===== src/rtl/uart_rx_deframer_if.sv =====
// Receive-side result bus of the UART deframer: recovered byte, status flags
// and the frame-in-progress indicator.
interface uart_rx_deframer_if;
    logic [7:0] data_out;
    logic       data_valid;
    logic       parity_error;
    logic       frame_error;
    logic       busy;

    // Deframer drives the bus
    modport master (
        output data_out,
        output data_valid,
        output parity_error,
        output frame_error,
        output busy
    );

    // Receive buffer consumes the bus
    modport slave (
        input data_out,
        input data_valid,
        input parity_error,
        input frame_error,
        input busy
    );
endinterface


===== src/rtl/uart_rx_deframer.sv =====
// UART receive deframer: oversampled start detection, 7/8 data bits LSB-first,
// optional odd/even parity, 1 or 2 stop bits, break-safe return to idle.
module uart_rx_deframer #(
    parameter int OVERSAMPLE = 16,
    parameter int CNT_W      = 4
) (
    input  logic                  clk,
    input  logic                  rst,
    input  logic                  s_tick,
    input  logic                  rx,
    input  logic                  dL,
    input  logic [1:0]            p,
    input  logic                  s,
    uart_rx_deframer_if.master    out_if
);

    typedef enum logic [2:0] {
        IDLE,
        START,
        DATA,
        PARITY,
        STOP1,
        STOP2,
        DONE,
        WAIT_IDLE
    } state_t;

    localparam logic [CNT_W-1:0] HALF_CNT = CNT_W'(OVERSAMPLE / 2 - 1);
    localparam logic [CNT_W-1:0] FULL_CNT = CNT_W'(OVERSAMPLE - 1);

    state_t           state_q, state_d;
    logic             rx_meta_q, rx_meta_d;
    logic             rx_s_q, rx_s_d;
    logic [CNT_W-1:0] tick_cnt_q, tick_cnt_d;
    logic [2:0]       bit_cnt_q, bit_cnt_d;
    logic [7:0]       shift_q, shift_d;
    logic             dl_q, dl_d;
    logic [1:0]       p_q, p_d;
    logic             s_q, s_d;
    logic             par_err_q, par_err_d;
    logic             frm_err_q, frm_err_d;
    logic [7:0]       data_out_q, data_out_d;
    logic             data_valid_q, data_valid_d;
    logic             parity_error_q, parity_error_d;
    logic             frame_error_q, frame_error_d;

    logic             par_en;
    logic             tick_end;
    logic [2:0]       last_bit;
    logic             par_xor;

    // Parity is active only for the odd (01) and even (10) codes
    assign par_en   = p_q[0] ^ p_q[1];
    assign tick_end = (tick_cnt_q == FULL_CNT);
    assign last_bit = dl_q ? 3'd7 : 3'd6;
    // Bit 7 is cleared at frame start, so in 7-bit mode it does not disturb the XOR
    assign par_xor  = ^shift_q ^ rx_s_q;

    // Next-state, sampling and output-load logic
    always_comb begin
        rx_meta_d      = rx;
        rx_s_d         = rx_meta_q;
        state_d        = state_q;
        tick_cnt_d     = tick_cnt_q;
        bit_cnt_d      = bit_cnt_q;
        shift_d        = shift_q;
        dl_d           = dl_q;
        p_d            = p_q;
        s_d            = s_q;
        par_err_d      = par_err_q;
        frm_err_d      = frm_err_q;
        data_out_d     = data_out_q;
        data_valid_d   = 1'b0;
        parity_error_d = parity_error_q;
        frame_error_d  = frame_error_q;

        unique case (state_q)
            IDLE: begin
                if (s_tick && !rx_s_q) begin
                    state_d    = START;
                    tick_cnt_d = '0;
                    bit_cnt_d  = '0;
                    shift_d    = '0;
                    par_err_d  = 1'b0;
                    frm_err_d  = 1'b0;
                    dl_d       = dL;
                    p_d        = p;
                    s_d        = s;
                end
            end
            START: begin
                if (s_tick) begin
                    if (tick_cnt_q == HALF_CNT) begin
                        tick_cnt_d = '0;
                        bit_cnt_d  = '0;
                        // Line back high at mid start bit means a glitch, not a frame
                        state_d    = rx_s_q ? IDLE : DATA;
                    end else begin
                        tick_cnt_d = tick_cnt_q + 1'b1;
                    end
                end
            end
            DATA: begin
                if (s_tick) begin
                    if (tick_end) begin
                        tick_cnt_d         = '0;
                        shift_d[bit_cnt_q] = rx_s_q;
                        if (bit_cnt_q == last_bit) begin
                            state_d = par_en ? PARITY : STOP1;
                        end else begin
                            bit_cnt_d = bit_cnt_q + 1'b1;
                        end
                    end else begin
                        tick_cnt_d = tick_cnt_q + 1'b1;
                    end
                end
            end
            PARITY: begin
                if (s_tick) begin
                    if (tick_end) begin
                        tick_cnt_d = '0;
                        // Odd: total XOR must be 1; even: total XOR must be 0
                        par_err_d  = p_q[0] ? ~par_xor : par_xor;
                        state_d    = STOP1;
                    end else begin
                        tick_cnt_d = tick_cnt_q + 1'b1;
                    end
                end
            end
            STOP1, STOP2: begin
                if (s_tick) begin
                    if (tick_end) begin
                        tick_cnt_d = '0;
                        if (!rx_s_q) frm_err_d = 1'b1;
                        state_d = (state_q == STOP1 && s_q) ? STOP2 : DONE;
                    end else begin
                        tick_cnt_d = tick_cnt_q + 1'b1;
                    end
                end
            end
            DONE: begin
                data_out_d     = shift_q;
                parity_error_d = par_err_q;
                frame_error_d  = frm_err_q;
                data_valid_d   = 1'b1;
                // A line still low after a bad stop is a break: wait for it to release
                state_d        = (frm_err_q && !rx_s_q) ? WAIT_IDLE : IDLE;
            end
            WAIT_IDLE: begin
                if (rx_s_q) state_d = IDLE;
            end
            default: state_d = IDLE;
        endcase
    end

    // State, counters, synchronizer and output registers
    always_ff @(posedge clk) begin
        if (rst) begin
            state_q        <= IDLE;
            rx_meta_q      <= 1'b1;
            rx_s_q         <= 1'b1;
            tick_cnt_q     <= '0;
            bit_cnt_q      <= '0;
            shift_q        <= '0;
            dl_q           <= 1'b0;
            p_q            <= 2'b00;
            s_q            <= 1'b0;
            par_err_q      <= 1'b0;
            frm_err_q      <= 1'b0;
            data_out_q     <= '0;
            data_valid_q   <= 1'b0;
            parity_error_q <= 1'b0;
            frame_error_q  <= 1'b0;
        end else begin
            state_q        <= state_d;
            rx_meta_q      <= rx_meta_d;
            rx_s_q         <= rx_s_d;
            tick_cnt_q     <= tick_cnt_d;
            bit_cnt_q      <= bit_cnt_d;
            shift_q        <= shift_d;
            dl_q           <= dl_d;
            p_q            <= p_d;
            s_q            <= s_d;
            par_err_q      <= par_err_d;
            frm_err_q      <= frm_err_d;
            data_out_q     <= data_out_d;
            data_valid_q   <= data_valid_d;
            parity_error_q <= parity_error_d;
            frame_error_q  <= frame_error_d;
        end
    end

    assign out_if.data_out     = data_out_q;
    assign out_if.data_valid   = data_valid_q;
    assign out_if.parity_error = parity_error_q;
    assign out_if.frame_error  = frame_error_q;
    assign out_if.busy         = (state_q != IDLE);

endmodule


===== src/flat_wrapper.sv =====
// flat-port wrapper written by rule: the top's interface ports become plain ports
module uart_rx_deframer_flat 
#(
    parameter int OVERSAMPLE = 16,
    parameter int CNT_W      = 4
)
  (clk, rst, s_tick, rx, dL, p, s, out_if_data_out, out_if_data_valid, out_if_parity_error, out_if_frame_error, out_if_busy);
  uart_rx_deframer_if out_if_i ();
  input  logic clk;
  input  logic rst;
  input  logic s_tick;
  input  logic rx;
  input  logic dL;
  input  logic [1:0] p;
  input  logic s;
  output wire logic [$bits(out_if_i.data_out)-1:0] out_if_data_out;
  output wire logic [$bits(out_if_i.data_valid)-1:0] out_if_data_valid;
  output wire logic [$bits(out_if_i.parity_error)-1:0] out_if_parity_error;
  output wire logic [$bits(out_if_i.frame_error)-1:0] out_if_frame_error;
  output wire logic [$bits(out_if_i.busy)-1:0] out_if_busy;
  assign out_if_data_out = out_if_i.data_out;
  assign out_if_data_valid = out_if_i.data_valid;
  assign out_if_parity_error = out_if_i.parity_error;
  assign out_if_frame_error = out_if_i.frame_error;
  assign out_if_busy = out_if_i.busy;
  uart_rx_deframer #(.OVERSAMPLE(OVERSAMPLE), .CNT_W(CNT_W)) u_core (.clk(clk), .rst(rst), .s_tick(s_tick), .rx(rx), .dL(dL), .p(p), .s(s), .out_if(out_if_i));
endmodule

===== config.mk =====
export PLATFORM = asap7
export DESIGN_NAME = uart_rx_deframer_flat
export DESIGN_NICKNAME = d
export VERILOG_FILES = /design/src/rtl/uart_rx_deframer_if.sv /design/src/rtl/uart_rx_deframer.sv /design/src/flat_wrapper.sv
export SDC_FILE = /design/constraint.sdc
export NUM_CORES = 1
export LEC_CHECK = 0
export BUFFER_PORTS_ARGS = -buffer_cell BUFx2_ASAP7_75t_R
export CAP_MARGIN = 10
export CORE_ASPECT_RATIO = 1.75
export CORE_MARGIN = 1.5
export CORE_UTILIZATION = 54
export CORNER = BC
export DETAILED_ROUTE_END_ITERATION = 16
export PLACE_DENSITY = 0.78
export SETUP_SLACK_MARGIN = 40.0
export SLEW_MARGIN = 20
export SYNTH_ARGS = -nofsm -noshare
export SYNTH_HDL_FRONTEND = slang
export SYNTH_SLANG_ARGS = --single-unit
export TNS_END_PERCENT = 1

===== constraint.sdc =====
# times in ps, capacitances in fF
create_clock -name clk -period 170 [get_ports clk]
set_input_delay 8.5 -clock clk [delete_from_list [all_inputs] [get_ports clk]]
set_output_delay 8.5 -clock clk [all_outputs]
set_load 2 [all_outputs]

---- After elaboration in Yosys (flattened, before gate mapping) ----
Index checks and enable logic that the tools add are counted.
storage, ports and cells
  register bits after elaboration ......... 37
  input port bits ......................... 8
  output and inout port bits .............. 12
  word-level logic and storage cells ...... 115
operators by class
  add/subtract/negate cells ............... 2
  magnitude comparators ................... 2
  eq/ne operators ......................... 24
  muxes and demuxes ....................... 47
  bitwise gates (word level) .............. 3
  reductions and logical operators ........ 22
operators by type and width
  kind                                                             number
  3-bit 2-to-1 mux                                                 19
  8-bit 2-to-1 mux                                                 3
  3-bit case mux with 7 select lines                               1
  4-bit 2-to-1 mux                                                 5
  2-bit by 1-bit != test with 1-bit output, second input constant  8
  8-bit case mux with 2 select lines                               1
  3-bit == test, second input constant                             4
  2-bit != test, second input constant                             6
  4-bit case mux with 3 select lines                               1
  4-bit AND reduction                                              3
  11-bit AND reduction                                             1
  1-bit 2-to-1 mux                                                 10
  3-bit case mux with 3 select lines                               1
  3-bit nonzero test                                               3
  8-bit bitwise mux                                                1
  8-bit XOR reduction                                              1
  7-bit AND reduction                                              1
  3-bit by 2-bit == test with 1-bit output, second input constant  2
  2-bit nonzero test                                               3
  5-bit AND reduction                                              1
  4-bit by 1-bit adder with 4-bit output, second input constant    1
  4-bit by 3-bit == test with 1-bit output, second input constant  1
  4-bit == test, second input constant                             1
  1-bit logical AND                                                4
  15 further kinds                                                 18

---- Depth between registers and ports, before layout ----
Gate-level depths: netlist (run 1).
  word-level depth ........................ 8
  depth in mapped cells ................... 7
  gate-level depth less buffers ........... 6

---- Worst setup path before layout (run 1) ----
Ideal clock, no wire load.
  path kind ............................... reg-to-reg
  start ................................... register u_core.tick_cnt_q[1]
  end ..................................... register u_core.shift_q[3]
  setup time .............................. 14.5 ps
  arrival ................................. 175.2 ps
  required time ........................... 155.5 ps
  slack ................................... -19.7 ps
  stages on the path, launching flop included .. 6
  buffers on the path ..................... 0
  period minus slack after synthesis ...... 189.7 ps
  cells stage by stage .................... DFFHQNx1 > OR3x1 > OR3x2 > OR4x1 > OR3x1 > AOI21x1
on the way
  longest elaborated chain between the ends .. 3
RTL lines
  what                                                       RTL line                 source
  from (decl)                                                uart_rx_deframer.sv:34   logic [CNT_W-1:0] tick_cnt_q, tick_cnt_d;
  from (signal assigned)                                     uart_rx_deframer.sv:178  tick_cnt_q <= tick_cnt_d;
  4-bit == test                                              uart_rx_deframer.sv:54   assign tick_end = (tick_cnt_q == FULL_CNT);
  2-bit by 1-bit != test with 1-bit output (no source line)  --
  4-bit AND reduction (no source line)                       --
  to (signal assigned)                                       uart_rx_deframer.sv:180  shift_q <= shift_d;
  to (decl)                                                  uart_rx_deframer.sv:36   logic [7:0] shift_q, shift_d;
No other way between the ends.
A chain may end at the register's enable or synchronous reset.

---- Worst setup path in the final report (run 1) ----
Ends and elaborated chain as after synthesis.

==> flow_summary.toml, run 1 <==
[clock_network]
clockRootBuffer = "BUFx2"
htree_levels = 2
post-cts-setup-buffers = 0
path_clk_slew_ps = 28
cts_buffers = 5
clock_latency_ps = 40
clock_path_buffers = 2
cts_tree = "built"
clkSinkCount = 37

[final_layout]
drive_above_1_share_pct = 48.5
syn_to_final_growth_pct = 27.2
seq_area_um2 = 10.8
layout.nets = 316
final_cell_mix = "35 x BUFx2, 34 x BUFx3, 33 x DFFHQNx1, 28 x INVx1, 17 x OA211x2"
nFillCells = 290
final_common_cell = "BUFx2"
n_antenna_cell = 0
multi_input_area_um2 = 17.7

[critical_path]
arrival_ps = 213
cpMostUsedCell = "OR3x1"
crit_path_start = "u_core.tick_cnt_q[1]"
worstPathRequired_ps = 201
crit_slowest_cell = "DFFHQNx2"
slowest_delay_ps = 46
r2r-start = "u_core.tick_cnt_q[1]"
r2r-end = "u_core.shift_q[3]"
r2r_cells = 5
path_cells = "OR3x1 > OR3x2 > OR4x1 > OR3x1 > AOI21x1"
cp-endpoint = "u_core.shift_q[3]"
end_kind = "flop"
setup.worst_path.start_class = "flop"
critical_path_class = "flop to flop"
reg2reg_slack_ps = -12
cp_max_fo = 4

[power]
p_int_mw = 0.707
seqPwrFrac_pct = 36.6
switchingPower_mw = 0.290
power.total_mw = 0.997
comb_power_share_pct = 31.5
leakagePower_nw = 29.1
clockPowerShare_pct = 31.9
vdd.ir_drop.worst_v = 0.0199
cellPowerDensity_nw_per_um2 = 25400
p_sw_share_pct = 29.1

[grt]
grt_pass1_wl_mm = 1.01
grt_max_degree = 13
grtUsageTotal_pct = 6.80
grt_pass1_vias = 2249
gr-total-overflow = 0

[sta]
fin_ws_ps = -12.2
finalClockSkew_ps = 3.25
relSlewSlack_pct = 84.2
drv_slew = 0
tns_ps = -57.4
tightest_slew_ps = 50.6
final_hold_viol_count = 0
period_share_pct = 107
rsz0062_at_grt = "true"
setup_viol = 11
post-route-min-period_ps = 182
fmax_mhz = 5490

[drt]
vias_per_cell = 6.17
ant_nets = 0
drtPass1Iterations = 3
wl_um = 612
drtIter0Drc = 61
wl_per_cell_um = 1.61
post-route-drc-count = 0
vias = 2352

[synth]
ys_warn_count = 1
synth-xor-area-share_pct = 5.72
synthAdderAreaFrac_pct = 0
avgSynthCellArea_um2 = 0.125
synth_fp_nets = 255
yosys-top-cells-area = "DFFHQNx1 35%, OA211x2 6.4%, NAND2x1 4.5%"
async_flop_share_pct = 0
synth.top_cell.area_share_pct = 35.0
synth_compound_area_share_pct = 25.9
synth_simple_gate_area_share_pct = 24.8
syn_area_um2 = 30.9
synth_comb_area_leader = "compound AO/OA/AOI/OAI gates"
synth_top_area_cell = "DFFHQNx1"
ys_ff_latch = 37
synthFlopType = "DFFHQNx1"
synthCells = 247
ys_seq_area_share_pct = 35.0
synth.distinct_cells = 33

[floorplanning]
die_w_um = 8.72
die_area_um2 = 113
rows = 36
ios = 20
chipHeight_um = 13.0
core_region_area_um2 = 55.1
initial_core_util_pct = 56.0

[place]
io_buffer_count = 19
globalplace.congestion = 0.556
place_hpwl_um = 471

[worst_hold_path]
hp-class = "primary input to flop"

[status]
outcome = "finished with violations"
violations = "setup timing"

[run]
cap_violations = 0
power groups by stage:
stage	Sequential, mW	Clock, mW	Combinational, mW
floorplan	0.369	0	0.235
global placement	0.377	0	0.300
detailed placement	0.377	0	0.301
CTS	0.365	0.319	0.313
global route	0.366	0.328	0.326
finish	0.365	0.318	0.314
cell type report:
type	count	share of cell area, %
repair buffers	70	15.4
flip-flops and latches	37	27.6
multi-input cells	164	45.0
inverters	30	3.42
clock buffers	8	3.23
well taps	72	5.35
how the worst min path moves through the flow:
stage | start | endpoint | slack [ps] | cells past startpoint
floorplan | rx | u_core.rx_meta_q | 13 | 1
global placement | rx | u_core.rx_meta_q | 25 | 2
detailed placement | rx | u_core.rx_meta_q | 25 | 2
CTS | rx | u_core.rx_meta_q | 2 | 4
global route | rx | u_core.rx_meta_q | 2 | 4
finish | rx | u_core.rx_meta_q | 3 | 4
state kept, by name (all words and copies together), names as in the netlist:
name / flops
u_core.bit_cnt_q: 3
u_core.par_err_q: 1
u_core.rx_meta_q: 1
u_core.shift_q: 8
u_core.s_q: 1
u_core.rx_s_q: 1
u_core.out_if.frame_error: 1
u_core.frm_err_q: 1
u_core.out_if.data_valid: 1
u_core.out_if.data_out: 8
u_core.dl_q: 1
u_core.p_q: 2
u_core.tick_cnt_q: 4
u_core.out_if.parity_error: 1
u_core.state_q: 3
worst max-delay path, delay by kind of cell, from the launching register on:
kind,cells,cell delay (ps)
and+or+nand+nor,4,117
DFF,1,46
AOI/OAI and AO/OA,1,8
cells in the mapped netlist, types with 2 or more instances:
library cell   n
DFFHQNx1      37
INVx1         28
OA211x2       17
NAND2x1       16
AND3x1        15
OR3x1         13
AO21x1        12
NOR2x1        12
OA21x2        12
BUFx2         11
OR2x2          8
XNOR2x2        8
OAI21x1        7
AND2x2         6
AND4x1         6
AO32x1         6
AOI21x1        6
BUFx3          4
OAI22x1        3
OR4x2          3
XOR2x2         3
INVx2          2
OR4x1          2
routing by layer:
layer | wire length (um) | vias to the layer above | global-route usage (%)
M1 | - | 978 | -
M2 | 219 | 1267 | 13.0
M3 | 345 | 92 | 16.1
M4 | 32 | 15 | 1.43
M5 | 15 | 0 | 1.90
M6 | 0 | 0 | 0
M7 | 0 | - | 0
stage by stage:
step	utilization [%]	instances	hold WS (ps)	setup slack [ps]	instance area [um2]
2_1_floorplan	-	247	13.1	-16.0	30.9
3_3_place_gp	66.7	362	24.5	-9.56	36.7
3_5_place_dp	66.7	362	24.7	-9.76	36.7
4_1_cts	71.1	381	2.26	-9.99	39.2
5_1_grt	71.2	381	2.26	-16.6	39.2
6_report	71.2	381	3.21	-12.2	39.2
what timing repair did:
action | 4_1_cts | 5_1_grt
setup endpoints to repair | 36 | 36
resized for setup | 10 | 2
pin swaps | 6 | 3
endpoints found under the hold margin | 7 | 0
hold buffers | 11 | 0
cells by family after synthesis:
family	Yosys count
simple gates	84
compound gates	69
flops	37
buf+inv	46
xor+xnor	11
Power figures use the tool's default switching activity.
==> run 2, diff against run 1 <==
- PLACE_DENSITY: 0.78 -> 0.88
==> run 2 against run 1 <==
The flow still finishes with violations (setup timing). Wire length increased by 7.0%. Sequential power about the same. Final cell count is 2.4% higher. Sequential cell count unchanged. Clock skew grew 0.70 ps. Via count up 6.0%. Critical endpoint is now u_core.bit_cnt_q[2]. Largest cell class unchanged. Largest power group unchanged. Highest routed layer unchanged.
==> flow_summary.toml, run 2 (synthesis gave the netlist of run 1 again) <==
[grt]
grtUsageTotal_pct = 7.13
grt_pass1_vias = 2402
grt_max_degree = 19
gr-total-overflow = 0
grt_pass1_wl_mm = 1.06

[final_layout]
fin_util_pct = 72.3
syn_to_final_growth_pct = 29.1
final_common_cell = "BUFx3"
final_cell_mix = "39 x BUFx3, 38 x BUFx2, 34 x DFFHQNx1, 28 x INVx1, 17 x OA211x2"
drive_above_1_share_pct = 49.4
nFillCells = 263
layout.nets = 325
stdcell_count = 390
n_antenna_cell = 0

[drt]
wl_per_cell_um = 1.68
drtIter0Drc = 57
post-route-drc-count = 0
vias = 2494
drtPass1Iterations = 4
vias_per_cell = 6.39
ant_nets = 0
wl_um = 655

[sta]
tightest_slew_ps = 39.9
drv_slew = 0
rsz0062_at_grt = "true"
finalClockSkew_ps = 3.95
tns_ps = -80.4
relSlewSlack_pct = 87.5
fmax_mhz = 5570
fin_ws_ps = -9.59
setup_viol = 17
final_hold_viol_count = 0
holdWs_ps = 7.44
post-route-min-period_ps = 180
period_share_pct = 106

[clock_network]
clock_latency_ps = 41
htree_levels = 2
clock_path_buffers = 2
cts_buffers = 5
cts_tree = "built"
path_clk_slew_ps = 28
clockRootBuffer = "BUFx2"
clkSinkCount = 37

[critical_path]
critical_path_class = "flop to flop"
cp_max_fo = 6
end_kind = "flop"
worstPathRequired_ps = 203
arrival_ps = 213
r2r_cells = 7
setup.worst_path.start_class = "flop"

[power]
cellPowerDensity_nw_per_um2 = 24200
vdd.ir_drop.worst_v = 0.0172
leakagePower_nw = 29.9

[status]
outcome = "finished with violations"
violations = "setup timing"

[floorplanning]
ios = 20
initial_core_util_pct = 56.0
chipHeight_um = 13.0
rows = 36
die_area_um2 = 113
core_region_area_um2 = 55.1
die_w_um = 8.72

[place]
globalplace.congestion = 0.505
io_buffer_count = 19
place_hpwl_um = 472
placed_cells = 363

[worst_hold_path]
hp-class = "primary input to flop"
holdPathStages = 4

[run]
cap_violations = 0
run 2: worst paths after layout:
| path | endpoint | from | slack (ps) |
|---|---|---|---|
| max | u_core.bit_cnt_q[2] | u_core.state_q[1] | -10 |
| max reg2reg | u_core.bit_cnt_q[2] | u_core.state_q[1] | -10 |
| min reg2reg | u_core.rx_s_q | u_core.rx_meta_q | 32 |
| min | u_core.tick_cnt_q[3] | s_tick | 7 |
run 2: metrics by stage:
stage,area (um2),power (mW),setup WS (ps)
after floorplan,30.9,0.604,-16.0
after global placement,36.9,0.680,-9.16
after detailed placement,36.9,0.684,-10.2
after CTS,39.6,0.946,-8.96
after global routing,39.8,0.986,-12.6
final,39.8,0.963,-9.59
run 2: final cells by class:
class                   instances  area [um2]  share of cell area, %
clock inverters                 1      0.0729                  0.183
multi-input cells             164        17.7                   44.5
clock buffers                   7       0.919                   2.31
well taps                      72        2.10                   5.27
inverters                      30        1.34                   3.37
repair buffers                 79        6.84                   17.2
flip-flops and latches         37        10.8                   27.2
run 2: critical path: stages, from the launching register on:
cell and delay (ps):
DFFHQNx1 46, BUFx3 18, AND3x4 20, INVx2 7, OA21x2 17, OA221x2 24
AND4x1 23, OA21x2 15
run 2: report_power, final:
part           internal [mW]  switching [mW]
Combinational          0.177           0.162
Clock                  0.135           0.124
Sequential             0.351          0.0143
Total                  0.663           0.300
run 2: timing repair:
item                                    in CTS  in global routing
hold buffers                                15                  0
pin swaps                                   17                 12
endpoints found under the setup margin      36                 36
hold endpoints to repair                    10                  0
setup buffers                                3                  1
gates resized for setup                      6                  4
run 2: layer usage:
metal | up-vias | wire length (um) | global-route usage (%)
M7 | - | 0 | 0
M6 | 0 | 0 | 0
M5 | 0 | 17 | 2.33
M4 | 25 | 40 | 1.64
M3 | 113 | 381 | 17.4
M2 | 1360 | 216 | 12.6
M1 | 996 | - | -
==> run 3, diff against run 2 <==
- ABC_AREA: unset -> 1
- PLACE_DENSITY: 0.88 -> 0.87
==> run 3 against run 2 <==
The run still ends with setup timing unresolved. Highest routed layer unchanged. Sequential share of layout area down 2.3 points. Critical path depth unchanged. Clock power down 8.1%. Wire length up 1.4%. Critical endpoint is now u_core.shift_q[3].
==> flow_summary.toml, run 3 <==
[status]
outcome = "finished with violations"
violations = "setup timing"

[floorplanning]
initial_core_util_pct = 55.9
core_region_area_um2 = 60.9
chipHeight_um = 13.5
die_area_um2 = 122
die_w_um = 9.01
ios = 20
rows = 38

[clock_network]
cts_tree = "built"
clkSinkCount = 37
cts_buffers = 5
clock_path_buffers = 2
clockRootBuffer = "BUFx2"
htree_levels = 2
clock_latency_ps = 40
path_clk_slew_ps = 26

[sta]
finalClockSkew_ps = 3.33
rsz0062_at_grt = "true"
setup_viol = 18
relSlewSlack_pct = 70.5
fin_ws_ps = -9.01
fmax_mhz = 5590
drv_slew = 0
post-route-min-period_ps = 179
period_share_pct = 105
tns_ps = -124
final_hold_viol_count = 0
tightest_slew_ps = 94.3

[synth]
ys_warn_count = 1
synthTopCellsByCount = "37 x DFFHQNx1, 34 x INVx1, 32 x NOR2x1"
synth_top_area_cell = "DFFHQNx1"
synth.distinct_cells = 27
synthFlopType = "DFFHQNx1"
synthAdderAreaFrac_pct = 0
ys_seq_area_share_pct = 31.7
yosysMostFrequentCell = "DFFHQNx1"
async_flop_share_pct = 0
synthCells = 273
synth.top_cell.area_share_pct = 31.7
synth-xor-area-share_pct = 5.65
syn_area_um2 = 34.1
avgSynthCellArea_um2 = 0.125
yosys-top-cells-area = "DFFHQNx1 32%, NOR2x1 8.2%, AOI21x1 7.2%"
synth_comb_area_leader = "simple AND/OR/NAND/NOR gates"
synth_compound_area_share_pct = 23.5
ys_ff_latch = 37
synth_simple_gate_area_share_pct = 30.5
synth_fp_nets = 281

[critical_path]
arrival_ps = 206
cp_max_fo = 7
crit_slowest_cell = "DFFHQNx2"
cpMostUsedCell = "AOI21x1"
path_cells = "NAND2x2 > NOR2x2 > OA21x2 > AOI21x1 > BUFx6f > NAND3x1 > AOI21x1"
reg2reg_slack_ps = -9
slowest_delay_ps = 54
end_kind = "flop"
critical_path_class = "flop to flop"
r2r_cells = 7
worstPathRequired_ps = 197
r2r-start = "u_core.state_q[0]"
r2r-end = "u_core.shift_q[3]"
setup.worst_path.start_class = "flop"

[place]
place_hpwl_um = 500
pre_cts_ws_ps = -12.4
dpl_cell_area_um2 = 40.6
globalplace.congestion = 0.513
placed_cells = 398
io_buffer_count = 19

[final_layout]
fin_area_um2 = 43.5
final_cell_mix = "38 x BUFx3, 35 x BUFx2, 34 x DFFHQNx1, 32 x NOR2x1, 31 x INVx1"
nFillCells = 289
n_antenna_cell = 0
stdcell_count = 423
fin_util_pct = 71.4
layout.nets = 354
multi_input_area_um2 = 20.7
final_common_cell = "BUFx3"
drive_above_1_share_pct = 45.5
syn_to_final_growth_pct = 27.6
seq_area_um2 = 10.8

[grt]
grtUsageTotal_pct = 6.91
use_m2_pct = 11.6
m3_usage_pct = 17.0
grt.busiest_layer = "M3"
grt_pass1_vias = 2426
use_m4_pct = 1.69
grt_max_degree = 20
grt_pass1_wl_mm = 1.06
gr-total-overflow = 0

[worst_hold_path]
hold_path_end = "u_core.par_err_q"
hold_path_startpoint = "rst"
hp-class = "primary input to flop"
holdPathStages = 3

[drt]
post-route-drc-count = 0
vias = 2484
drtPass1Iterations = 3
wl_per_cell_um = 1.57
wl_um = 664
drtIter0Drc = 26
vias_per_cell = 5.87
ant_nets = 0

[run]
cap_violations = 0

[power]
cellPowerDensity_nw_per_um2 = 18900
leakagePower_nw = 31.2
vdd.ir_drop.worst_v = 0.00499
## run 3: per-stage QoR
step | power (mW) | hold WS, ps
after floorplan | 0.504 | 13.1
after global placement | 0.556 | 24.5
after detailed placement | 0.559 | 24.7
after CTS | 0.804 | 1.28
after global routing | 0.840 | 0.206
final | 0.820 | 1.05
## run 3: timing repair
item                                    4_1_cts  5_1_grt
hold endpoints to repair                      6        0
gates resized for setup                      14        6
gates cloned                                  0        1
pin swaps                                    13        7
endpoints found under the setup margin       35       35
hold buffers                                 11        0
setup buffers                                 2        3
## run 3: how the worst max path moves through the flow
| stage | slack, ps | startpoint | to |
|---|---|---|---|
| floorplan | -5 | u_core.tick_cnt_q[0] | u_core.bit_cnt_q[1] |
| global placement | -10 | u_core.state_q[1] | u_core.bit_cnt_q[2] |
| detailed placement | -12 | u_core.state_q[1] | u_core.bit_cnt_q[1] |
| CTS | -9 | u_core.state_q[1] | out_if_busy |
| global route | -13 | u_core.state_q[1] | u_core.shift_q[0] |
| finish | -9 | u_core.state_q[0] | u_core.shift_q[3] |
## run 3: logic make-up after synthesis
family	Yosys count
buf+inv	51
xor+xnor	12
flops	37
compound gates	74
simple gates	99
## run 3: power breakdown
| group | leakage, nW | switching, mW | internal (mW) | total, mW |
|---|---|---|---|---|
| Sequential | 6.17 | 0.00849 | 0.338 | 0.346 |
| Combinational | 24.3 | 0.125 | 0.110 | 0.236 |
| Clock | 0.718 | 0.112 | 0.126 | 0.238 |
## run 3: per-layer routing
layer / share of wire [%] / wire length (um)
M2: 32 / 212
M3: 59 / 392
M4: 6.2 / 41
M5: 2.6 / 17
M6: 0 / 0
M7: 0 / 0
## run 3: area by class of cell
cell class	count	area share (%)
multi-input cells	185	47.6
flip-flops and latches	37	24.9
repair buffers	77	15.9
well taps	76	5.10
inverters	40	4.43
clock buffers	8	2.08
## run 3: critical path, delay by kind of cell, from the launching register on
| family | cells | cell delay, ps |
|---|---|---|
| AOI/OAI and AO/OA | 3 | 48 |
| buffers and inverters | 1 | 23 |
| DFF | 1 | 54 |
| and+or+nand+nor | 3 | 38 |
